**src/rtl/mips_core_pkg.sv**
```systemverilog
// mips_core_pkg: types shared by the out-of-order core blocks.
//   PREG_W         physical register tag width
//   ActiveListIdx  index into the default 32-entry active list
//   ALState        active list control states (normal / rollback / end-of-flush)
package mips_core_pkg;

   localparam int PREG_W   = 6;
   localparam int AL_DEPTH = 32;
   localparam int AL_IDX_W = $clog2(AL_DEPTH);

   typedef logic [AL_IDX_W-1:0] ActiveListIdx;

   typedef enum logic [1:0] {
      AL_NORMAL   = 2'd0,
      AL_ROLLBACK = 2'd1,
      AL_END      = 2'd2
   } ALState;

endpackage

```
**src/rtl/active_list.sv**
```systemverilog
// active_list: in-order circular buffer of renamed instructions.
//   Dispatch allocates the tail entry, completion marks entries done, the head
//   retires in order once done, and a flush walks the tail back one entry per
//   cycle, reporting each discarded entry so the rename map can be restored.
// Ports
//   clk, rst_n                 clock, synchronous active-low reset
//   disp_valid/disp_ready      dispatch handshake; disp_* payload
//   alloc_index                index handed to the dispatching instruction
//   done_valid/done_index      execution completion of one entry
//   commit_*                   registered retirement of the head entry
//   flush_valid/flush_index    mispredicted entry; younger entries discarded
//   rb_*                       registered report of one rolled-back entry
//   end_flush                  one-cycle pulse when rollback has finished
//   count                      number of occupied entries
module active_list #(
   parameter int DEPTH  = 32,
   parameter int PREG_W = 6,
   parameter int ID_W   = 32
) (
   input  logic                       clk,
   input  logic                       rst_n,
   input  logic                       disp_valid,
   output logic                       disp_ready,
   input  logic                       disp_uses_rw,
   input  logic [4:0]                 disp_arch_rw,
   input  logic [PREG_W-1:0]          disp_new_preg,
   input  logic [PREG_W-1:0]          disp_old_preg,
   input  logic [ID_W-1:0]            disp_id,
   output logic [$clog2(DEPTH)-1:0]   alloc_index,
   input  logic                       done_valid,
   input  logic [$clog2(DEPTH)-1:0]   done_index,
   output logic                       commit_valid,
   output logic                       commit_uses_rw,
   output logic [PREG_W-1:0]          commit_old_preg,
   output logic [ID_W-1:0]            commit_id,
   input  logic                       flush_valid,
   input  logic [$clog2(DEPTH)-1:0]   flush_index,
   output logic                       rb_valid,
   output logic                       rb_uses_rw,
   output logic [4:0]                 rb_arch_rw,
   output logic [PREG_W-1:0]          rb_old_preg,
   output logic [PREG_W-1:0]          rb_new_preg,
   output logic                       end_flush,
   output logic [$clog2(DEPTH):0]     count
);

   import mips_core_pkg::*;

   localparam int IDX_W = $clog2(DEPTH);
   localparam int CNT_W = IDX_W + 1;
   localparam logic [CNT_W-1:0] FULL = CNT_W'(DEPTH);

   ALState             state_reg;
   logic [IDX_W-1:0]   head_reg;
   logic [IDX_W-1:0]   tail_reg;
   logic [IDX_W-1:0]   stop_reg;
   logic [CNT_W-1:0]   count_reg;
   logic [DEPTH-1:0]   done_reg;

   // Entry payload; no reset needed, every entry is written before it is read.
   logic               uses_rw_mem  [DEPTH];
   logic [4:0]         arch_rw_mem  [DEPTH];
   logic [PREG_W-1:0]  new_preg_mem [DEPTH];
   logic [PREG_W-1:0]  old_preg_mem [DEPTH];
   logic [ID_W-1:0]    id_mem       [DEPTH];

   logic               disp_fire;
   logic               commit_fire;
   logic               done_hit;
   logic [IDX_W-1:0]   done_off;
   logic [IDX_W-1:0]   tail_dec;

   // A flush in the same cycle wins over dispatch, so ready drops with it.
   // Ready looks at the pre-commit count: a full list cannot accept an entry
   // even when the head retires in the same cycle.
   assign disp_ready  = (state_reg == AL_NORMAL) && (count_reg < FULL) && !flush_valid;
   assign disp_fire   = disp_valid && disp_ready;
   assign commit_fire = (state_reg == AL_NORMAL) && !flush_valid &&
                        (count_reg != '0) && done_reg[head_reg];

   // An entry is occupied when its distance from the head is below count;
   // completions for free (or already rolled-back) slots are dropped.
   assign done_off = done_index - head_reg;
   assign done_hit = done_valid && ({1'b0, done_off} < count_reg);

   assign tail_dec    = tail_reg - IDX_W'(1);
   assign alloc_index = tail_reg;
   assign count       = count_reg;

   always_ff @(posedge clk) begin
      if (disp_fire) begin
         uses_rw_mem[tail_reg]  <= disp_uses_rw;
         arch_rw_mem[tail_reg]  <= disp_arch_rw;
         new_preg_mem[tail_reg] <= disp_new_preg;
         old_preg_mem[tail_reg] <= disp_old_preg;
         id_mem[tail_reg]       <= disp_id;
      end
   end

   always_ff @(posedge clk) begin
      if (!rst_n) begin
         state_reg       <= AL_NORMAL;
         head_reg        <= '0;
         tail_reg        <= '0;
         stop_reg        <= '0;
         count_reg       <= '0;
         done_reg        <= '0;
         commit_valid    <= 1'b0;
         commit_uses_rw  <= 1'b0;
         commit_old_preg <= '0;
         commit_id       <= '0;
         rb_valid        <= 1'b0;
         rb_uses_rw      <= 1'b0;
         rb_arch_rw      <= '0;
         rb_old_preg     <= '0;
         rb_new_preg     <= '0;
         end_flush       <= 1'b0;
      end else begin
         commit_valid <= 1'b0;
         rb_valid     <= 1'b0;
         end_flush    <= 1'b0;

         // Completion is honoured in every state, including the flush cycle.
         if (done_hit) begin
            done_reg[done_index] <= 1'b1;
         end

         case (state_reg)
            AL_NORMAL: begin
               if (flush_valid) begin
                  state_reg <= AL_ROLLBACK;
                  stop_reg  <= flush_index + IDX_W'(1);
               end else begin
                  if (disp_fire) begin
                     done_reg[tail_reg] <= 1'b0;
                     tail_reg           <= tail_reg + IDX_W'(1);
                  end
                  if (commit_fire) begin
                     commit_valid    <= 1'b1;
                     commit_uses_rw  <= uses_rw_mem[head_reg];
                     commit_old_preg <= old_preg_mem[head_reg];
                     commit_id       <= id_mem[head_reg];
                     head_reg        <= head_reg + IDX_W'(1);
                  end
                  count_reg <= count_reg + CNT_W'(disp_fire) - CNT_W'(commit_fire);
               end
            end

            // Discard youngest first until the tail sits just past the
            // mispredicted entry.
            AL_ROLLBACK: begin
               if (tail_reg != stop_reg) begin
                  tail_reg    <= tail_dec;
                  count_reg   <= count_reg - CNT_W'(1);
                  rb_valid    <= 1'b1;
                  rb_uses_rw  <= uses_rw_mem[tail_dec];
                  rb_arch_rw  <= arch_rw_mem[tail_dec];
                  rb_old_preg <= old_preg_mem[tail_dec];
                  rb_new_preg <= new_preg_mem[tail_dec];
               end else begin
                  state_reg <= AL_END;
                  end_flush <= 1'b1;
               end
            end

            AL_END: begin
               state_reg <= AL_NORMAL;
            end

            default: begin
               state_reg <= AL_NORMAL;
            end
         endcase
      end
   end

endmodule

```
**config.mk**
```make
export PLATFORM = ihp-sg13g2
export DESIGN_NAME = active_list
export DESIGN_NICKNAME = d
export VERILOG_FILES = /design/src/rtl/mips_core_pkg.sv /design/src/rtl/active_list.sv
export SDC_FILE = /design/constraint.sdc
export NUM_CORES = 2
export LEC_CHECK = 0
export ABC_AREA = 1
export BUFFER_PORTS_ARGS = -buffer_cell sg13g2_buf_2
export CAP_MARGIN = 20
export CORE_MARGIN = 24
export CORE_UTILIZATION = 31
export DETAILED_ROUTE_END_ITERATION = 7
export GPL_ROUTABILITY_DRIVEN = 0
export MAX_ROUTING_LAYER = Metal4
export PLACE_DENSITY_LB_ADDON = 0.3
export SLEW_MARGIN = 20
export SYNTH_ARGS = -nofsm -noshare
export SYNTH_HDL_FRONTEND = slang
export SYNTH_SLANG_ARGS = --single-unit
```
**constraint.sdc**
```tcl
create_clock -name clk -period 2 [get_ports clk]
set_input_delay 0.2 -clock clk [delete_from_list [all_inputs] [get_ports clk]]
set_output_delay 0.2 -clock clk [all_outputs]
set_load 0.02 [all_outputs]
```
After elaboration in Yosys (flattened, before gate mapping)
Memory sizes are Yosys's and may differ from the RTL's. A register that Yosys moved wholly into a read port is not among the register bits. Cells that the tools add are included.

Add/sub/neg operators: 8. Order comparisons: 7. Equality and inequality tests: 7. Muxes and demuxes: 26. Bitwise gates (word level): 6. Reductions and logical operators: 28.

Operators with widths (count): two-way mux 32 bit (5); bitwise AND 32 bit (1); inverter 32 bit (1); bitwise OR 32 bit (1); < comparator 5 x 6 -> 1 bit, second input constant (3); adder 5 x 1 -> 5 bit, second input constant (3); two-way mux 5 bit (3); two-way mux 6 bit (2); one-hot mux 6 bit (2 select lines) (1); demux 1 bit (select 5 bit) (2); >= comparator 5 x 1 -> 1 bit, second input constant (2); inequality test 2 bit, second input constant (5); one-hot mux 5 bit (2 select lines) (1); logical AND 1 bit (9); logical NOT 1 bit (8); two-way mux 1 bit (8); AND reduction 2 bit (4); adder 6 x 1 -> 6 bit (1); < comparator 5 x 6 -> 1 bit (1); < comparator 6 bit, second input constant (1); AND reduction 3 bit (2); nonzero test 6 bit (1); subtractor 6 x 1 -> 6 bit (1); subtractor 6 x 1 -> 6 bit, second input constant (1); 12 further kinds (15).

Flip-flop bits (word level): 58. Memory bits (writable): 1600. Input port bits: 65. Word-level logic and storage cells: 96. Memories kept: 5.

Memory list: id_mem (words 32, bits a word 32, read ports 1, clocked after Yosys merged registers in 1, wr ports 1, line active_list.sv:65) `logic [ID_W-1:0] id_mem [DEPTH];`; new_preg_mem (words 32, bits a word 6, read ports 1, clocked after Yosys merged registers in 1, wr ports 1, line active_list.sv:63) `logic [PREG_W-1:0] new_preg_mem [DEPTH];`; old_preg_mem (words 32, bits a word 6, read ports 2, clocked after Yosys merged registers in 2, wr ports 1, line active_list.sv:64) `logic [PREG_W-1:0] old_preg_mem [DEPTH];`; arch_rw_mem (words 32, bits a word 5, read ports 1, clocked after Yosys merged registers in 1, wr ports 1, line active_list.sv:62) `logic [4:0] arch_rw_mem [DEPTH];`; uses_rw_mem (words 32, bits a word 1, read ports 2, clocked after Yosys merged registers in 2, wr ports 1, line active_list.sv:61) `logic uses_rw_mem [DEPTH];`.

Depth between registers and ports, before layout
Word-level depth: 11. Depth in mapped cells: 21. Mapped depth without buffers: 19.

Worst setup path after synthesis
Ideal clock, no wire load.

Path kind: reg2reg. From: register head_reg[0]. To: register done_reg[10]. Setup time: 0.126 ns. Data arrival time: 1.453 ns. Required time: 1.874 ns. Setup slack: 0.422 ns. Stages on the path, launching flop included: 18. Path buffers: 5. Period minus slack after synthesis: 1.578 ns. Cells stage by stage: dfrbpq_1 -> buf_8 -> inv_8 -> buf_16 -> buf_16 -> nor2_2 -> nor2_2 -> a21oi_1 -> a21oi_2 -> nand2_1 -> o21ai_1 -> xnor2_1 -> a221oi_1 -> a21oi_2 -> buf_8 -> buf_8 -> a21oi_1 -> nor3_1.

Word-level cells in the longest chain between the ends: 9.

Ends and longest elaborated chain: from (decl) (line active_list.sv:54) `logic [IDX_W-1:0] head_reg;`; from (signal assigned) (line active_list.sv:143) `head_reg <= head_reg + IDX_W'(1);`; subtractor 5 bit * (line active_list.sv:83) `assign done_off = done_index - head_reg;`; < comparator 5 x 6 -> 1 bit * (line active_list.sv:84) `assign done_hit = done_valid && ({1'b0, done_off} < count_reg);`; logical AND 1 bit * (line active_list.sv:84); two-way mux 32 bit * (line active_list.sv:124) `if (done_hit) begin`; two-way mux 32 bit * (line active_list.sv:101) `if (!rst_n) begin`; bitwise AND 32 bit (no line); two-way mux 32 bit (line active_list.sv:134) `if (disp_fire) begin`; two-way mux 32 bit (line active_list.sv:130) `if (flush_valid) begin`; two-way mux 32 bit * (line active_list.sv:128) `case (state_reg)`; to (signal assigned) (line active_list.sv:107) `done_reg <= '0;`; to (signal, indexed assignment) (line active_list.sv:125) `done_reg[done_index] <= 1'b1;`; to (signal, indexed assignment) (line active_list.sv:135) `done_reg[tail_reg] <= 1'b0;`; to (decl) (line active_list.sv:58) `logic [DEPTH-1:0] done_reg;`.

Every way passes the cells marked *; elsewhere a longest branch is shown, timed or not. The select of a mux whose other input is x is not followed. A chain may end at the register's enable or synchronous reset.

Worst setup path in the final report
From: register head_reg[0]. To: register commit_uses_rw, read port of uses_rw_mem.

Word-level cells in the longest chain between the ends: 4.

Ends and longest elaborated chain: binary-select mux 1 bit (select 5 bit) (line active_list.sv:79) `(count_reg != '0) && done_reg[head_reg];`; two-way mux 1 bit (not written as such) (line active_list.sv:79); logical AND 1 bit (line active_list.sv:79); AND reduction 3 bit (no line); to (decl) (line active_list.sv:33) `output logic commit_uses_rw,`.

Parallel ways exist; a longest one is shown, timed or not. The select of a mux whose other input is x is not followed.

==> impl_results.md <==
* Required time at the worst-slack endpoint at 2330 ps
* Num ports at 137
* Fin area at 183000 um^2
* Place WS at -98.4 ps
* Crit path max fanout at 7
* Final Hold Vio Count at 0
* DRT Pass-1 Iters at 6
* WP buf/inv at 4
* Peak Freq at 531 MHz
* Max-slew violations at 0
* Die ar. at 544000 um^2
* Switch Pwr at 21.6 mW
* Wl on Metal2 at 203000 um
* Worst Setup End Kind: register
* Total Power at 101 mW
* Synth top area share at 57.0%
* Vias per cell at 6.08
* Startpoint class of the critical path: register
* Mux share of post-synthesis cell area at 0.0246%
* Clk Latency, worst-skew pair at 470 ps
* Initial Utilization at 31.2%
* Vias in the first global route at 72.6k
* Leakage power at 19000 nW
* Worst Skew at 17.3 ps
* Layout fillers at 29.4k
* Gate Count Post-Synth at 9067
* Synth cell types at 36
* CP cell instances: buf_4, buf_2, buf_1, buf_1, nand2b_1, nand3_1, nand3_1, nand3_1, a21oi_1, nor2_1, a21oi_1
* Setup violations, final at 0
* Number of instances in the placed design at 11.5k
* Peak supply drop at 39.5 mV
* Seq pwr share at 55.3%
* Placement Cell Area at 170000 um^2
* Worst stage delay on the critical path at 270 ps
* Flop-to-flop setup slack at 120 ps
* Average cell area after synthesis at 16.3 um^2
* Antenna violations before repair at 4
* Post-route insts no fill at 11.8k
* Slew of the pin with the lowest slew margin at 607 ps
* HPWL after DPL at 315000 um
* Family with the most delay on the worst path: buffers and inverters
* Clock share of power at 30.3%
* Minimum clock period at 1880 ps
* Top Registers: id_mem x1024, new_preg_mem x192, old_preg_mem x192
* IO Port Bufs at 136
* Max FFs per register at 1024
* Length in cells of the worst reg-to-reg path at 11
* Metal4 WL at 16400 um
* Critical path's most frequent cell: nand3_1
* CTS root buffer: buf_16
* Core Area at 472000 um^2
* Switch share at 21.4%
* # DRC at 0
* DR vias at 72.0k
* YS warnings at 1
* Crit path kind: register to register
* Starting DRT DRC Count at 4254
* First-pass GRT wire length at 585000 um
* Final worst-path cycle share at 94.2%
* Post-synthesis compound-gate area fraction at 15.7%
* Die Wd at 737 um
* Crit path max-delay cell type: dfrbpq_2
* H-Tree Depth at 5
* Setup_tns at 0 ps
* Setup ws final at 115 ps
* Failing checks: fanout limit
* Area leader, netlist: dfrbpq_1
* FF+latch count, synth at 1715
* Avg WL per Cell at 34.5 um
* Cell Pwr Density at 554 nW/um^2
* Levels on crit path at 11
* Total GRT Usage at 12.8%
* Primary FF master, synth: dfrbpq_1
* Post-synthesis sequential area ratio at 57.0%
* Clk sink count at 1715
* Clk pin slew, worst setup/hold paths at 30 ps
* Layout Area Growth over Synthesis at 24.0%
* Largest net degree at the start of global routing at 17
* Most flops, register: id_mem
* Worst slew margin at 75.8%
* Comb pwr share at 14.4%
* Core Util, Final at 38.8%
* Synth Cell Area at 147000 um^2
* Status: complete, but fails checks
* Arr. time, crit path at 2210 ps
* Metal3 wire len at 189000 um
* Max-fanout violation count at 1
* Pint at 79.6 mW
* Drt total wl at 408000 um
* Grt ovf at 0
* Layout cell share with drive strength beyond 1 at 9.40%
* XOR/XNOR share of the synthesized area at 0.217%
* WHS Path Cells at 3
* Maxcap violations at 0
* Die Ht at 737 um
* Smallest hold slack at 122 ps
* Simple-gate share of the synthesized area at 21.0%
* Synth top area cells: dfrbpq_1 57%, o21ai_1 10%, nand2_1 9.2%, nand3_1 6.5%, nand2b_1 3.9%
* Tap Count at 0
* Clock buffer count from CTS at 264
* TritonCTS clock tree: built
* Largest family of logic cells by synthesized area: simple AND/OR/NAND/NOR gates
* Maximum clock insertion buffer count at 4
* Routed Antenna Nets at 0
* FP Rows at 181
* Nets at 11.9k
* Hold Crit Class: primary input to register
## worst paths after layout
check                                start                     endpoint
hold reg to reg   id_mem[13][13]$_DFFE_PP_     id_mem[13][13]$_DFFE_PP_
setup / recovery  head_reg[0]$_SDFFE_PN0P_  commit_uses_rw$_SDFFE_PN0P_
hold / removal                  disp_id[4]      id_mem[16][4]$_DFFE_PP_
setup reg to reg  head_reg[0]$_SDFFE_PN0P_  commit_uses_rw$_SDFFE_PN0P_
## worst reg2reg max path, stage delays in order (launching register included)
cell	delay, ps
dfrbpq_2	270
buf_4	200
buf_2	180
buf_1	200
buf_1	190
nand2b_1	90
nand3_1	60
nand3_1	80
nand3_1	60
a21oi_1	120
nor2_1	200
a21oi_1	100
## Yosys cell counts, types with 3 or more instances
cell,count
a21o_1,4
a21oi_1,364
a21oi_2,4
a221oi_1,6
a22oi_1,417
buf_1,594
buf_2,255
buf_4,89
buf_8,9
dfrbpq_1,1715
inv_1,119
inv_2,4
nand2_1,1874
nand2_2,8
nand2b_1,630
nand3_1,1058
nand3b_1,4
nand4_1,7
nor2_1,111
nor2_2,4
nor2b_1,9
nor3_1,81
o21ai_1,1663
xnor2_1,19
xor2_1,3
## layout by cell type (no fill, tap or decap), drive strengths merged
cell type / netlist / final
a21oi: 368 / 368
tiehi: 1 / 1715
and2: 2 / 2
nor2b: 11 / 11
o21ai: 1663 / 1663
nand2b: 631 / 631
buf: 949 / 1962
nand3: 1058 / 1058
antennanp: 0 / 2
and3: 1 / 1
inv: 126 / 126
nand3b: 4 / 4
nor4: 1 / 1
a221oi: 6 / 6
nand4: 7 / 7
dfrbpq: 1715 / 1715
nand2: 1882 / 1882
xor2: 3 / 3
nor3: 82 / 82
a22oi: 417 / 417
nor2: 115 / 115
mux2: 2 / 2
dlygate4sd3: 0 / 37
xnor2: 19 / 19
a21o: 4 / 4
## area by class of cell
type | instances | area (um^2) | share of cell area (%)
Multi-Input combinational cell | 6276 | 54400 | 29.8
Sequential cell | 1715 | 84000 | 46.0
Inverter | 126 | 726 | 0.397
Antenna cell | 2 | 10.9 | 0.00596
Timing Repair Buffer | 1725 | 18700 | 10.2
Clock buffer | 274 | 12400 | 6.80
Tie cell | 1715 | 12400 | 6.81
## power groups by stage
stage	logic (mW)	registers (mW)	clock network, mW
after CTS	14.4	56.1	30.8
after detailed placement	14.3	56.4	0
after global routing	16.2	56.4	32.0
after floorplan	8.82	55.6	0
final	14.6	56.1	30.7
after global placement	14.1	56.3	0
## layer usage
| metal | global-route usage (%) | vias up | part of all wire (%) |
|---|---|---|---|
| Metal5 | - | - | 0 |
| Metal4 | 0.352 | 0 | 4.0 |
| Metal3 | 15.9 | 2114 | 46 |
| Metal2 | 21.5 | 33800 | 50 |
| Metal1 | - | 36000 | - |
## logic make-up after synthesis
kind of cell,count (synthesis)
AND/OR/NAND/NOR,3794
multiplexers,2
AO/OA/AOI/OAI,2458
flip-flops,1715
buffers and inverters,1075
XOR/XNOR,22
other,1
## what timing repair did
action | 4_1_cts | 5_1_grt
hold endpoints to repair | 121 | 0
pin swaps | 0 | 4
setup endpoints to repair | 11 | 54
gates resized for setup | 2 | 26
setup buffers | 0 | 4
hold buffers | 37 | 0
Power figures use the tool's default switching activity.
